===== config.mk =====
export PLATFORM = ihp-sg13g2
export DESIGN_NAME = irq_ctrl
export DESIGN_NICKNAME = d
export VERILOG_FILES = /design/src/rtl/irq_pkg.sv /design/src/rtl/irq_prio_enc.sv /design/src/rtl/irq_ctrl.sv
export SDC_FILE = /design/constraint.sdc
export NUM_CORES = 1
export LEC_CHECK = 0
export BUFFER_PORTS_ARGS = -buffer_cell sg13g2_buf_1
export CAP_MARGIN = 15
export CORE_MARGIN = 20
export CORE_UTILIZATION = 44
export DETAILED_ROUTE_END_ITERATION = 6
export GPL_ROUTABILITY_DRIVEN = 1
export PLACE_DENSITY_LB_ADDON = 0.1
export SLEW_MARGIN = 20
export SYNTH_ARGS = -nofsm -noshare
export SYNTH_HDL_FRONTEND = slang
export SYNTH_SLANG_ARGS = --single-unit
export TNS_END_PERCENT = 5

===== constraint.sdc =====
create_clock -name clk -period 1.6 [get_ports clk]
set_clock_uncertainty 0.05 [all_clocks]
set_input_delay 0.32 -clock clk [delete_from_list [all_inputs] [get_ports clk]]
set_output_delay 0.32 -clock clk [all_outputs]
set_load 0.01 [all_outputs]

===== src/rtl/irq_pkg.sv =====
// rtl/irq_pkg.sv - shared constants, FSM encoding and vector helper for irq_ctrl
package irq_pkg;

    localparam int IRQ_VBLANK = 0;
    localparam int IRQ_STAT   = 1;
    localparam int IRQ_TIMER  = 2;
    localparam int IRQ_SERIAL = 3;
    localparam int IRQ_JOYPAD = 4;

    localparam logic [15:0] IF_ADDR_DEF = 16'hFF0F;
    localparam logic [15:0] IE_ADDR_DEF = 16'hFFFF;

    typedef enum logic {
        ST_IDLE  = 1'b0,
        ST_OFFER = 1'b1
    } irq_state_t;

    function automatic logic [15:0] irq_vec(input logic [15:0] base,
                                            input logic [15:0] stride,
                                            input logic [2:0]  id);
        return base + stride * {13'd0, id};
    endfunction

endpackage


===== src/rtl/irq_prio_enc.sv =====
// rtl/irq_prio_enc.sv - lowest-index-wins priority encoder producing {found, index}
module irq_prio_enc #(
    parameter int N     = 5,
    parameter int IDX_W = 3
) (
    input  logic [N-1:0]     req,
    output logic             found,
    output logic [IDX_W-1:0] index
);

    // Scan high to low so the lowest set bit is the last assignment.
    always_comb begin
        found = 1'b0;
        index = '0;
        for (int i = N - 1; i >= 0; i--) begin
            if (req[i]) begin
                found = 1'b1;
                index = IDX_W'(i);
            end
        end
    end

endmodule


===== src/rtl/irq_ctrl.sv =====
// rtl/irq_ctrl.sv - IF/IE interrupt controller with fixed priority and valid/ack offer
// Optional macro IRQ_EDGE_DETECT_EN: only rising edges of irq_src set IF.
module irq_ctrl
    import irq_pkg::*;
#(
    parameter int          NUM_IRQ    = 5,
    parameter logic [15:0] IF_ADDR    = IF_ADDR_DEF,
    parameter logic [15:0] IE_ADDR    = IE_ADDR_DEF,
    parameter logic [15:0] VEC_BASE   = 16'h0040,
    parameter int          VEC_STRIDE = 8
) (
    input  logic               clk,
    input  logic               reset,
    input  logic [15:0]        cpu_addr,
    input  logic [7:0]         cpu_data_w,
    input  logic               cpu_do_write,
    output logic [7:0]         data_r,
    output logic               data_active,
    input  logic [NUM_IRQ-1:0] irq_src,
    input  logic               ime,
    output logic               wake,
    output logic               irq_valid,
    output logic [2:0]         irq_id,
    output logic [15:0]        irq_vector,
    input  logic               irq_ack
);

    logic [NUM_IRQ-1:0] if_q, if_next, src_set, pend, sel_mask;
    logic [7:0]         ie_q, ie_next, if_rd;
    irq_state_t         state, state_next;
    logic [2:0]         id_next, win_idx;
    logic [15:0]        vec_next;
    logic               found, wr_if, wr_ie, ack_fire, sel_if, sel_ie;

    assign wr_if    = cpu_do_write && (cpu_addr == IF_ADDR);
    assign wr_ie    = cpu_do_write && (cpu_addr == IE_ADDR);
    assign ack_fire = (state == ST_OFFER) && irq_ack;

`ifdef IRQ_EDGE_DETECT_EN
    logic [NUM_IRQ-1:0] src_q;

    always_ff @(posedge clk) begin
        if (reset) src_q <= '0;
        else       src_q <= irq_src;
    end

    assign src_set = irq_src & ~src_q;
`else
    assign src_set = irq_src;
`endif

    always_comb begin
        sel_mask = '0;
        for (int i = 0; i < NUM_IRQ; i++) sel_mask[i] = (irq_id == 3'(i));
    end

    // Source set < ack clear < CPU write.
    always_comb begin
        if_next = if_q | src_set;
        if (ack_fire) if_next = if_next & ~sel_mask;
        if (wr_if)    if_next = cpu_data_w[NUM_IRQ-1:0];
    end

    assign ie_next = wr_ie ? cpu_data_w : ie_q;
    assign pend    = if_q & ie_q[NUM_IRQ-1:0];
    assign wake    = |pend;
    assign sel_if  = |(if_next & sel_mask);
    assign sel_ie  = |(ie_next[NUM_IRQ-1:0] & sel_mask);

    irq_prio_enc #(.N(NUM_IRQ), .IDX_W(3)) u_enc (
        .req   (pend),
        .found (found),
        .index (win_idx)
    );

    always_comb begin
        state_next = state;
        id_next    = irq_id;
        vec_next   = irq_vector;
        case (state)
            ST_IDLE: begin
                if (ime && found) begin
                    state_next = ST_OFFER;
                    id_next    = win_idx;
                    vec_next   = irq_vec(VEC_BASE, 16'(VEC_STRIDE), win_idx);
                end
            end
            ST_OFFER: begin
                // Ack has priority; otherwise withdraw if the offer is no longer deliverable.
                if (irq_ack)                        state_next = ST_IDLE;
                else if (!ime || !sel_if || !sel_ie) state_next = ST_IDLE;
            end
            default: state_next = ST_IDLE;
        endcase
    end

    always_ff @(posedge clk) begin
        if (reset) begin
            if_q       <= '0;
            ie_q       <= 8'h00;
            state      <= ST_IDLE;
            irq_id     <= 3'd0;
            irq_vector <= VEC_BASE;
        end else begin
            if_q       <= if_next;
            ie_q       <= ie_next;
            state      <= state_next;
            irq_id     <= id_next;
            irq_vector <= vec_next;
        end
    end

    assign irq_valid = (state == ST_OFFER);

    always_comb begin
        if_rd              = 8'hFF;
        if_rd[NUM_IRQ-1:0] = if_q;
    end

    always_comb begin
        data_r      = 8'hFF;
        data_active = 1'b0;
        if (cpu_addr == IF_ADDR) begin
            data_r      = if_rd;
            data_active = 1'b1;
        end else if (cpu_addr == IE_ADDR) begin
            data_r      = ie_q;
            data_active = 1'b1;
        end
    end

endmodule


# After elaboration in Yosys (flattened, before gate mapping)
# Cells that the tools add are included.
# Widths: inputs -> output; s select.
[word_totals]
reg_bits = 33
input_bits = 34
out_inout_bits = 30
wordCells = 55
[classes]
n_addsub = 1
n_eq_ne = 6
muxes = 21
n_bitwise = 7
reduce_logical = 14
[ops]
columns = ["operator", "n"]
rows = [
  ["$eq 16x16->1 const B", 2],
  ["$and 5x5->5", 4],
  ["$mux 8", 2],
  ["$mux 3", 5],
  ["$mux 5", 3],
  ["$reduce_or 5->1", 3],
  ["$mux 1", 10],
  ["$add 7x6->8 const A", 1],
  ["$eq 3x2->1 const B", 2],
  ["$not 5->5", 1],
  ["$or 5x5->5", 1],
  ["$logic_and 1x1->1", 4],
  ["$eq 3x1->1 const B", 1],
  ["$eq 3x3->1 const B", 1],
  ["$logic_not 1->1", 3],
  ["$logic_not 3->1", 1],
  ["$logic_or 1x1->1", 2],
  ["$pmux 1 s2", 1],
  ["$reduce_and 2->1", 1],
  ["$not 1->1", 1],
]

# Depth between registers and ports, before layout
# Gate-level depths: netlist of the first run.
[depth]
depth_word = 13
mapped_depth = 8
ltp_nobuf = 6

# Modules after synthesis
# Synthesis of the first run repeated with hierarchy kept, for this count alone.
[hier_totals]
cells_unflattened = 166
hier_area_um2 = 2311.3
[modules_own_cells]
columns = ["module", "n_inst", "cells_per_inst", "area_each_um2", "seq_area_each_um2"]
rows = [
  ["irq_ctrl", 1, 158, 2231.5, 832.8],
  ["irq_prio_enc", 1, 8, 79.8, 0.0],
]

# Worst setup path before layout of the first run
# OpenSTA, ideal clock, no wires.
[synth_path]
kind = "input-to-reg"
from = "in cpu_addr[9]"
to = "reg state, in the netlist irq_valid"
setup_time_ns = 0.133
arrival_ns = 1.350
required_ns = 1.417
path_slack_ns = 0.067
cell_stages = 7
n_path_buf = 1
cell_sequence = "nand4_1 > nor4_2 > and2_1 > buf_8 > mux2_2 > a21oi_2 > a221oi_1"
[synth_between]
elab_chain_cells = 11
elab_cells_between_ends = 17
cone_classes = "eq/ne (2); mux (5); bitwise (2); reduce/logical (8)"
[synth_rtl]
columns = ["item", "line", "source"]
rows = [
  ["from (decl)", "irq_ctrl.sv:14", "input logic [15:0] cpu_addr,"],
  ["$eq 16x16->1", "irq_ctrl.sv:35", "assign wr_if = cpu_do_write && (cpu_addr == IF_ADDR);"],
  ["$logic_and 1x1->1", "irq_ctrl.sv:35", ""],
  ["$mux 5", "irq_ctrl.sv:61", "if (wr_if) if_next = cpu_data_w[NUM_IRQ-1:0];"],
  ["$and 5x5->5", "irq_ctrl.sv:67", "assign sel_if = |(if_next & sel_mask);"],
  ["$reduce_or 5->1", "irq_ctrl.sv:67", ""],
  ["$logic_not 1->1", "irq_ctrl.sv:91", "else if (!ime || !sel_if || !sel_ie) state_next = ST_IDLE;"],
  ["$logic_or 1x1->1", "irq_ctrl.sv:91", ""],
  ["$logic_or 1x1->1 (*)", "irq_ctrl.sv:91", ""],
  ["$mux 1 (*)", "irq_ctrl.sv:91", ""],
  ["$mux 1 (*)", "irq_ctrl.sv:90", "if (irq_ack) state_next = ST_IDLE;"],
  ["$pmux 1 s2 (*)", "irq_ctrl.sv:80", "case (state)"],
  ["to (signal assigned)", "irq_ctrl.sv:107", "state <= state_next;"],
  ["to (decl)", "irq_ctrl.sv:30", "irq_state_t state, state_next;"],
]
# Mark *: on every way between the ends. The rest lies on a longest branch, timed or not.
# A chain may end at the register's enable or synchronous reset.

# Worst setup path after layout of the first run
[layout_path]
from = "in cpu_addr[1]"
to = "out data_active"
[layout_between]
elab_chain_cells = 3
elab_cells_between_ends = 4
cone_classes = "eq/ne (2); mux (2)"
[layout_rtl]
columns = ["item", "line", "source"]
rows = [
  ["$eq 16x16->1", "irq_ctrl.sv:126", "end else if (cpu_addr == IE_ADDR) begin"],
  ["$mux 1", "irq_ctrl.sv:126", ""],
  ["$mux 1 (*)", "irq_ctrl.sv:123", "if (cpu_addr == IF_ADDR) begin"],
  ["to (decl)", "irq_ctrl.sv:18", "output logic data_active,"],
]
# Marks and branches as above.

==> impl_metrics.tcl, run 1 <==
set metrics [dict create \
    startpoint "cpu_addr[1]" \
    vias 1258 \
    cts_sinks 17 \
    reg2reg_depth 6 \
    grt_pass1_wl_mm 8.47 \
    multiInputGateArea_sq_um 1080 \
    r2r_slack_ns 0.41 \
    wl_mm 5.38 \
    setup_viol 0 \
    leakagePower_nw 132 \
    first_iter_violations 79 \
    cp.required_ns 1.23 \
    ys_ff_latch 17 \
    finalCritPeriodShare 0.956 \
    total_power_uw 874 \
    worstSetupPathType "primary input to primary output" \
    firstDrtPassIters 4 \
    fin_crit_ns 1.53 \
    tapCellCount 0 \
    antenna_found_initial 0 \
    numCtsBuffers 5 \
    diodes 0 \
    layout-drive-gt1-share 0.0633 \
    first_global_vias 1271 \
    yosysWarnings 1 \
    cts_root_buf "buf_4" \
    die_h_um 111 \
    crit_path_start_kind "primary input" \
    syn_inst 158 \
    die_area_sq_um 12400 \
    die_w_um 111 \
    overflow 0 \
    netlist_area_sq_um 2240 \
    cp_common_cell "buf_1" \
    irDropWorstVdd_uv 2070 \
    fin_util 0.582 \
    clockBufferDepth 2 \
    power_density_nw_per_um2 311 \
    rsz0062_at_grt "yes" \
    fillCellCount 291 \
    finalHoldViolCount 0 \
    syn2layout_area_growth_pct 25.8 \
    wl_metal2_mm 2.73 \
    avgViaCountPerCell 5.31 \
    seq_area_frac_synth 0.372 \
    cp_max_fo 7 \
    maxSlewViolCount 0 \
    hold_path.class "flip-flop to flip-flop" \
    start_util 0.463 \
    crit_chain "buf_1 > nand4_1 > buf_1 > nor4_2 > buf_2 > or2_2 > buf_1" \
    drtAntennaViolNets 0 \
    row_count 18 \
    yosys.cell_types.count 28 \
    drv_fanout 0 \
    slew_headroom 0.911 \
    crit_path_end_kind "primary output" \
    crit_end "data_active" \
    worst_slew_pin_slew_ns 0.224 \
    nets 270 \
    fp.coreArea_sq_um 4830 \
    clock_latency_ns 0.19 \
    synth.top_cells.by_area "dfrbpq_1, a22oi_1, nand2_1" \
    wl_metal3_mm 2.46 \
    status "complete, no violations" \
    grt_use_total 0.0625 \
    clk_pin_slew_ns 0.04 \
    gp_routability_congestion 0.570 \
    rr_startpoint "irq_id[0]$_SDFFE_PP0P_" \
    dp.final_hpwl_mm 4.62 \
    synth_top_cell_by_area "dfrbpq_1" \
    seq_area_sq_um 833 \
    cap_viol_max_count 0 \
    critPathArrivalTime_ns 1.16 \
    cpPeakStageDelay_ns 0.17 \
    yosysTopAreaCellShare 0.372 \
    routed-wl-metal4_um 189 \
    drc 0 \
    io_pins 64 \
    r2r_end "irq_valid$_SDFF_PP0_" \
    io_buffers 50 \
    crit_slowest_cell "nor4_2" \
    drt-wirelength-per-cell_um 22.7 \
    max_freq_mhz 654 \
    grt_max_degree 9 \
    cts_tree "built" \
    cts_max_level 2 \
    avgSynthCellArea_sq_um 14.2 \
]
[sequential cells by signal, summed over array words and instances (netlist names)]
register	cells
ie_q	8
if_q	5
irq_id	3
irq_valid	1
[where the power goes]
part	internal (mW)	switching [mW]	total [mW]
Combinational	0.0259	0.0393	0.0652
Clock	0.120	0.103	0.223
Sequential	0.582	0.00420	0.586
Total	0.728	0.146	0.874
[synthesized netlist by cell type]
library cell	instances
mux4_1	3
mux2_2	2
nand3_1	2
a22oi_1	13
dfrbpq_1	17
a21oi_1	12
a21oi_2	1
buf_2	1
nand2_1	19
nor2_1	12
nand4_1	4
mux2_1	3
or2_2	1
buf_1	18
and2_1	5
tiehi	1
nor3_1	3
a221oi_1	6
buf_4	2
nor4_2	2
inv_1	17
nor4_1	1
or4_1	1
nand2b_1	3
o21ai_1	1
nor2b_1	5
buf_8	2
tielo	1
[routing by layer]
metal	track usage	part of all wire	vias up
Metal5	0	0	-
Metal4	0	0.035	0
Metal3	0.0990	0.46	35
Metal2	0.159	0.51	550
Metal1	-	-	673
[cells by family (layout without fill, tap and decap cells)]
logic type	count (synthesis)	in the layout	synth area share
simple gates	58	58	0.229
buf+inv	40	91	0.138
compound gates	33	33	0.161
flops	17	17	0.372
mux	8	8	0.0933
other cells	2	30	0.00649
[cell type report]
| class | count | share of cell area |
|---|---|---|
| clock buffers | 5 | 0.0258 |
| clock inverters | 3 | 0.00580 |
| inverters | 17 | 0.0329 |
| multi-input cells | 99 | 0.384 |
| flip-flops and latches | 17 | 0.296 |
| tie cells | 30 | 0.0774 |
| repair buffers | 66 | 0.178 |
[placed cells by master (no fill, tap or decap), drive strengths merged, types with 2 or more instances in the layout]
cell    synthesis  layout
a21oi          13      13
a221oi          6       6
a22oi          13      13
and2            5       5
buf            23      71
dfrbpq         17      17
inv            17      20
mux2            5       5
mux4            3       3
nand2          19      19
nand2b          3       3
nand3           2       2
nand4           4       4
nor2           12      12
nor2b           5       5
nor3            3       3
nor4            3       3
tiehi           1      18
tielo           1      12
[how the worst min path moves through the flow]
stage	start	cells after the start	slack (ns)	to
after floorplan	ie_q[5]$_SDFFE_PP0P_	2	0.22	ie_q[5]$_SDFFE_PP0P_
after global placement	ie_q[5]$_SDFFE_PP0P_	2	0.23	ie_q[5]$_SDFFE_PP0P_
after detailed placement	ie_q[6]$_SDFFE_PP0P_	2	0.24	ie_q[6]$_SDFFE_PP0P_
after CTS	cpu_data_w[6]	3	0.25	ie_q[6]$_SDFFE_PP0P_
after global routing	cpu_data_w[7]	3	0.24	ie_q[7]$_SDFFE_PP0P_
final	ie_q[5]$_SDFFE_PP0P_	2	0.25	ie_q[5]$_SDFFE_PP0P_
[timing repair]
action	CTS	global route
resized for setup	0	2
setup endpoints to repair	0	9
setup buffers	0	3
hold buffers	0	0
[critical path: cells and delay by family]
| kind | cells | cell delay (ns) |
|---|---|---|
| buffers and inverters | 4 | 0.41 |
| AND/OR/NAND/NOR | 3 | 0.42 |
[per-stage QoR]
stage / setup slack, ns / std cells / hold WS [ns] / TNS, ns / area [sq um]
after floorplan: 0.0668 / 186 / 0.216 / 0 / 2440
after global placement: 0.0603 / 226 / 0.233 / 0 / 2700
after detailed placement: 0.0129 / 226 / 0.240 / 0 / 2700
after CTS: 0.0161 / 234 / 0.250 / 0 / 2790
after global routing: -0.00589 / 237 / 0.245 / -0.00589 / 2810
final: 0.0700 / 237 / 0.249 / 0 / 2810
Power figures use the tool's default switching activity.
==> run 2: changes to the inputs <==
- CORE_UTILIZATION: 44 -> 45
- clock period: 1.6 -> 1.7 ns (I/O delays scaled with it)
==> run 2 against run 1 <==
Effect of this change: first-iteration DRC count is 3.8% higher; setup slack worse by 0.020 ns; sequential cell count stayed put; worst hold slack worse by 0.0041 ns; register-to-register slack better by 0.10 ns; largest cell class unchanged; non-clock buffer count is 5 lower; sequential share of layout area is 0.54 points higher; cell area is 1.8% lower; clock-buffer cell count stayed put; via count is 2.1% higher; die area is 1.4% lower; wire length is 5.8% higher.
==> impl_metrics.tcl, run 2 (synthesis results as in run 1) <==
set metrics [dict create \
    status "complete, no violations" \
    largest_register_ff_count 8 \
    io_buffers 50 \
    critPathArrivalTime_ns 1.26 \
    dp.final_hpwl_mm 4.91 \
    setup_tns_ns 0 \
    fin_area_sq_um 2760 \
    cp_max_fo 6 \
    worstHoldEndpoint "ie_q[5]$_SDFFE_PP0P_" \
    start_util 0.497 \
    cts_max_level 2 \
    regMostFlops "ie_q" \
    crit_chain "buf_1 > nand4_1 > nor4_2 > buf_1 > buf_2 > a22oi_1 > buf_1" \
    syn2layout_area_growth_pct 23.5 \
    final.setup.worst_slack_ns 0.0502 \
    vias 1285 \
    power_density_nw_per_um2 299 \
    cts_sinks 17 \
    layout-drive-gt1-share 0.0647 \
    drt-wirelength-per-cell_um 24.5 \
    avgViaCountPerCell 5.54 \
    drc 0 \
    crit_path_end_kind "primary output" \
    first_iter_violations 82 \
    crit_slowest_cell "nand4_1" \
    finalCritPeriodShare 0.970 \
    hold_slack_ns 0.245 \
    stdcell_count 232 \
    clock_latency_ns 0.19 \
    cpPeakStageDelay_ns 0.20 \
    tapCellCount 0 \
    first_global_vias 1315 \
    wl_mm 5.69 \
    slew_headroom 0.913 \
    placed_cell_area_sq_um 2660 \
    hold_depth 2 \
    diodes 0 \
    gp_routability_congestion 0.543 \
    layout_common_cells "buf_1, inv_1, nand2_1" \
    worstSetupPathType "primary input to primary output" \
    cp_common_cell "buf_1" \
    drtAntennaViolNets 0 \
    die_area_sq_um 12200 \
    r2r_slack_ns 0.51 \
    cts_tree "built" \
    nets 265 \
    row_count 17 \
    crit_path_start_kind "primary input" \
    grt_max_degree 9 \
    clockBufferDepth 2 \
    antenna_found_initial 0 \
    cp.required_ns 1.31 \
    die_h_um 111 \
    firstDrtPassIters 4 \
    fin_crit_ns 1.65 \
    r2r_end "irq_valid$_SDFF_PP0_" \
    maxSlewViolCount 0 \
    cp_top_family "buffers and inverters" \
    rsz0062_at_grt "no" \
    numCtsBuffers 5 \
    io_pins 64 \
    irDropWorstVdd_uv 1660 \
    rr_startpoint "irq_id[0]$_SDFFE_PP0P_" \
    drv_fanout 0 \
    setup_viol 0 \
    final_common_cell "buf_1" \
    crit_cells 7 \
    clk_pin_slew_ns 0.04 \
    fillCellCount 263 \
    worst_slew_pin_slew_ns 0.218 \
    dp_cells 223 \
    overflow 0 \
    pre_cts_ws_ns 0.0161 \
    die_w_um 111 \
    finalHoldViolCount 0 \
    top_regs "ie_q x8, if_q x5, irq_id x3" \
    cap_viol_max_count 0 \
    leakagePower_nw 116 \
    hold_path.class "flip-flop to flip-flop" \
    grt_use_total 0.0651 \
    cp_num_buf_inv 4 \
    hold_start "ie_q[5]$_SDFFE_PP0P_" \
    max_freq_mhz 606 \
    grt_pass1_wl_mm 8.46 \
    cts_root_buf "buf_4" \
    reg2reg_depth 6 \
    fp.coreArea_sq_um 4500 \
]
## run 2: cell type report
class,instances,area (sq um),area share
multi-input combinational,99,1080,0.391
timing repair buffer,61,450,0.163
tie,30,218,0.0788
sequential,17,833,0.301
clock buffer,5,72.6,0.0263
inverter,17,92.5,0.0335
clock inverter,3,16.3,0.00591
## run 2: per-stage QoR
stage	utilization	total power [mW]
floorplan	-	0.596
global placement	0.591	0.615
detailed placement	0.591	0.618
CTS	0.610	0.828
global route	0.614	0.858
finish	0.614	0.827
## run 2: worst max path at each step
stage | startpoint | slack [ns] | to
after global placement | cpu_addr[11] | 0.07 | irq_valid$_SDFF_PP0_
after floorplan | cpu_addr[9] | 0.15 | irq_valid$_SDFF_PP0_
after CTS | cpu_addr[11] | 0.01 | data_r[0]
after detailed placement | cpu_addr[11] | 0.02 | data_r[0]
after global routing | cpu_addr[3] | 0.0002 | data_r[1]
final | cpu_addr[12] | 0.05 | data_r[0]
## run 2: power breakdown
part           internal [mW]  total [mW]  switching [mW]
Sequential             0.547       0.551         0.00406
Clock                  0.113       0.212          0.0987
Combinational         0.0247      0.0641          0.0393
Total                  0.685       0.827           0.142
## run 2: worst min-delay path, cell delays in order, from the launching register on
cell	delay, ns
dfrbpq_1	0.18
nand2_1	0.03
a21oi_1	0.05
## run 2: what timing repair did
action,4_1_cts,5_1_grt
endpoints found under the setup margin,0,9
gates resized for setup,0,4
hold buffers,0,0
setup buffers,0,1
## run 2: layer usage
layer,vias to the layer above,part of all wire,global-route usage,routed length (um)
Metal1,665,-,-,-
Metal2,553,0.50,0.166,2870
Metal3,67,0.43,0.0968,2440
Metal4,0,0.067,0.00744,380
Metal5,-,0,0,0
==> run 3: changes to the inputs <==
- SYNTH_HIERARCHICAL: not set -> 1
==> run 3 against run 2 <==
Effect of this change: global-route usage shrank 0.10 points; setup slack lost 0.020 ns; cell area grew 4.4%; synthesized cell count grew 5.1%; clock power grew 2%; first-iteration DRC count grew 46%; sequential cell count is the same; synthesized area grew 3.3%; clock-buffer cell count is the same; critical path type unchanged.
==> impl_metrics.tcl, run 3 <==
set metrics [dict create \
    status "complete, no violations" \
    irDropWorstVdd_uv 2880 \
    ys.flop_type "dfrbpq_1" \
    fp.coreArea_sq_um 4830 \
    syn2layout_area_growth_pct 24.8 \
    r2r_slack_ns 0.38 \
    final_common_cell "buf_1" \
    cpPeakStageDelay_ns 0.19 \
    drc 0 \
    synth.top_cells.by_area "dfrbpq_1, nand2_1, a21oi_1" \
    cp.required_ns 1.31 \
    crit_path_end_kind "primary output" \
    row_count 18 \
    cts_tree "built" \
    max_freq_mhz 599 \
    cap_viol_max_count 0 \
    io_pins 64 \
    slew_headroom 0.892 \
    die_area_sq_um 12500 \
    fillCellCount 280 \
    antenna_found_initial 0 \
    worstSetupPathType "primary input to primary output" \
    cp_max_fo 7 \
    worst_slew_pin_slew_ns 0.270 \
    drt-wirelength-per-cell_um 23.6 \
    drv_fanout 0 \
    wl_mm 5.73 \
    synthMuxAreaShare 0.0903 \
    synth_top_cell_by_area "dfrbpq_1" \
    wl_metal2_mm 3.10 \
    synth_commonest_cells "nand2_1, buf_1, a21oi_1, dfrbpq_1, inv_1" \
    maxSlewViolCount 0 \
    cp_num_buf_inv 4 \
    crit_chain "buf_1 > nand4_1 > buf_1 > nor4_2 > buf_2 > or2_2 > buf_1" \
    drtAntennaViolNets 0 \
    synth_compound_area_frac 0.107 \
    numCtsBuffers 5 \
    avgSynthCellArea_sq_um 13.9 \
    reg2reg_depth 8 \
    cts_max_level 2 \
    synth_comb_area_leader "simple AND/OR/NAND/NOR gates" \
    syn_inst 166 \
    setup_viol 0 \
    routed-wl-metal4_um 176 \
    dp.final_hpwl_mm 4.72 \
    tapCellCount 0 \
    overflow 0 \
    io_buffers 50 \
    largest_register_ff_count 8 \
    yosys.area_share.simple 0.319 \
    vias 1297 \
    start_util 0.478 \
    first_iter_violations 120 \
    synth_xor_xnor_area_share 0 \
    netlist_area_sq_um 2310 \
    hold_slack_ns 0.238 \
    grt_pass1_wl_mm 8.49 \
    diodes 0 \
    leakagePower_nw 131 \
    total_power_uw 829 \
    clockBufferDepth 2 \
    ys_ff_latch 17 \
    die_h_um 112 \
    layout-drive-gt1-share 0.0823 \
    layout_common_cells "buf_1, nand2_1, tiehi" \
    synth.most_common_cell "nand2_1" \
    cts_root_buf "buf_4" \
    seq_area_frac_synth 0.360 \
    cp_common_cell "buf_1" \
    stdcell_count 243 \
    clock_latency_ns 0.19 \
    finalCritPeriodShare 0.982 \
    cp_top_family "buffers and inverters" \
    hold_path.class "primary input to flip-flop" \
    r2r_end "irq_vector[4]$_SDFFE_PP0P_" \
    top_regs "ie_q x8, if_q x5, irq_vector x3" \
    rr_startpoint "ie_q[3]$_SDFF_PP0_" \
    finalHoldViolCount 0 \
    first_global_vias 1341 \
    yosysWarnings 4 \
    wl_metal3_mm 2.45 \
    worstHoldEndpoint "ie_q[1]$_SDFF_PP0_" \
    yosysTopAreaCellShare 0.360 \
    gp_routability_congestion 0.543 \
    power_density_nw_per_um2 287 \
    critPathArrivalTime_ns 1.28 \
    die_w_um 112 \
    regMostFlops "ie_q" \
    nets 276 \
    grt_max_degree 9 \
    dp_cells 233 \
    avgViaCountPerCell 5.34 \
    fin_util 0.597 \
    firstDrtPassIters 4 \
    fin_crit_ns 1.67 \
    clk_pin_slew_ns 0.04 \
    yosys.cell_types.count 29 \
    hold_depth 2 \
    grt_use_total 0.0641 \
    cts_sinks 17 \
    hold_start "reset" \
    crit_slowest_cell "nand4_1" \
    crit_path_start_kind "primary input" \
]
==> run 3: repair_timing <==
action                                  in CTS  in global routing
gates resized for setup                      1                  2
cloned                                       0                  0
pin swaps                                    0                  4
setup buffers                                0                  2
hold buffers                                 0                  0
endpoints found under the setup margin       4                  6
==> run 3: worst max-delay path by stage <==
| stage | start | endpoint | slack (ns) | cells after the start |
|---|---|---|---|---|
| after floorplan | cpu_addr[1] | irq_valid$_SDFF_PP0_ | 0.14 | 6 |
| after global placement | cpu_addr[9] | data_r[3] | 0.02 | 7 |
| after detailed placement | cpu_addr[9] | data_r[3] | -0.01 | 7 |
| after CTS | cpu_addr[9] | data_r[3] | 0.01 | 7 |
| after global routing | cpu_addr[3] | data_active | -0.03 | 7 |
| final | cpu_addr[10] | data_active | 0.03 | 7 |
==> run 3: layer usage <==
| layer | global-route usage | share of wire | vias to the layer above |
|---|---|---|---|
| Metal1 | - | - | 690 |
| Metal5 | 0 | 0 | - |
| Metal4 | 0.000782 | 0.031 | 0 |
| Metal3 | 0.0954 | 0.43 | 28 |
| Metal2 | 0.170 | 0.54 | 579 |
==> run 3: kinds of logic after synthesis <==
| logic type | after synthesis |
|---|---|
| AND/OR/NAND/NOR | 80 |
| AO/OA/AOI/OAI | 25 |
| buffers and inverters | 35 |
| other | 2 |
| multiplexers | 7 |
| flip-flops | 17 |
==> run 3: cell type report <==
type                       instances  area [sq um]  area share
sequential                        17           833       0.289
clock inverter                     3          16.3     0.00566
multi-input combinational        112          1200       0.414
tie                               30           218      0.0755
clock buffer                       5          72.6      0.0252
timing repair buffer              63           479       0.166
inverter                          13          70.8      0.0245
==> run 3: metrics by stage <==
| step | TNS (ns) | area, sq um | setup WS, ns |
|---|---|---|---|
| after detailed placement | -0.0232 | 2780 | -0.0129 |
| after global routing | -0.107 | 2880 | -0.0285 |
| after global placement | 0 | 2780 | 0.0202 |
| after floorplan | 0 | 2510 | 0.136 |
| final | 0 | 2880 | 0.0306 |
| after CTS | 0 | 2870 | 0.0116 |
==> run 3: power breakdown <==
part	switching, mW	internal [mW]
registers	0.00208	0.547
clock network	0.104	0.113
logic	0.0380	0.0249
total	0.144	0.685
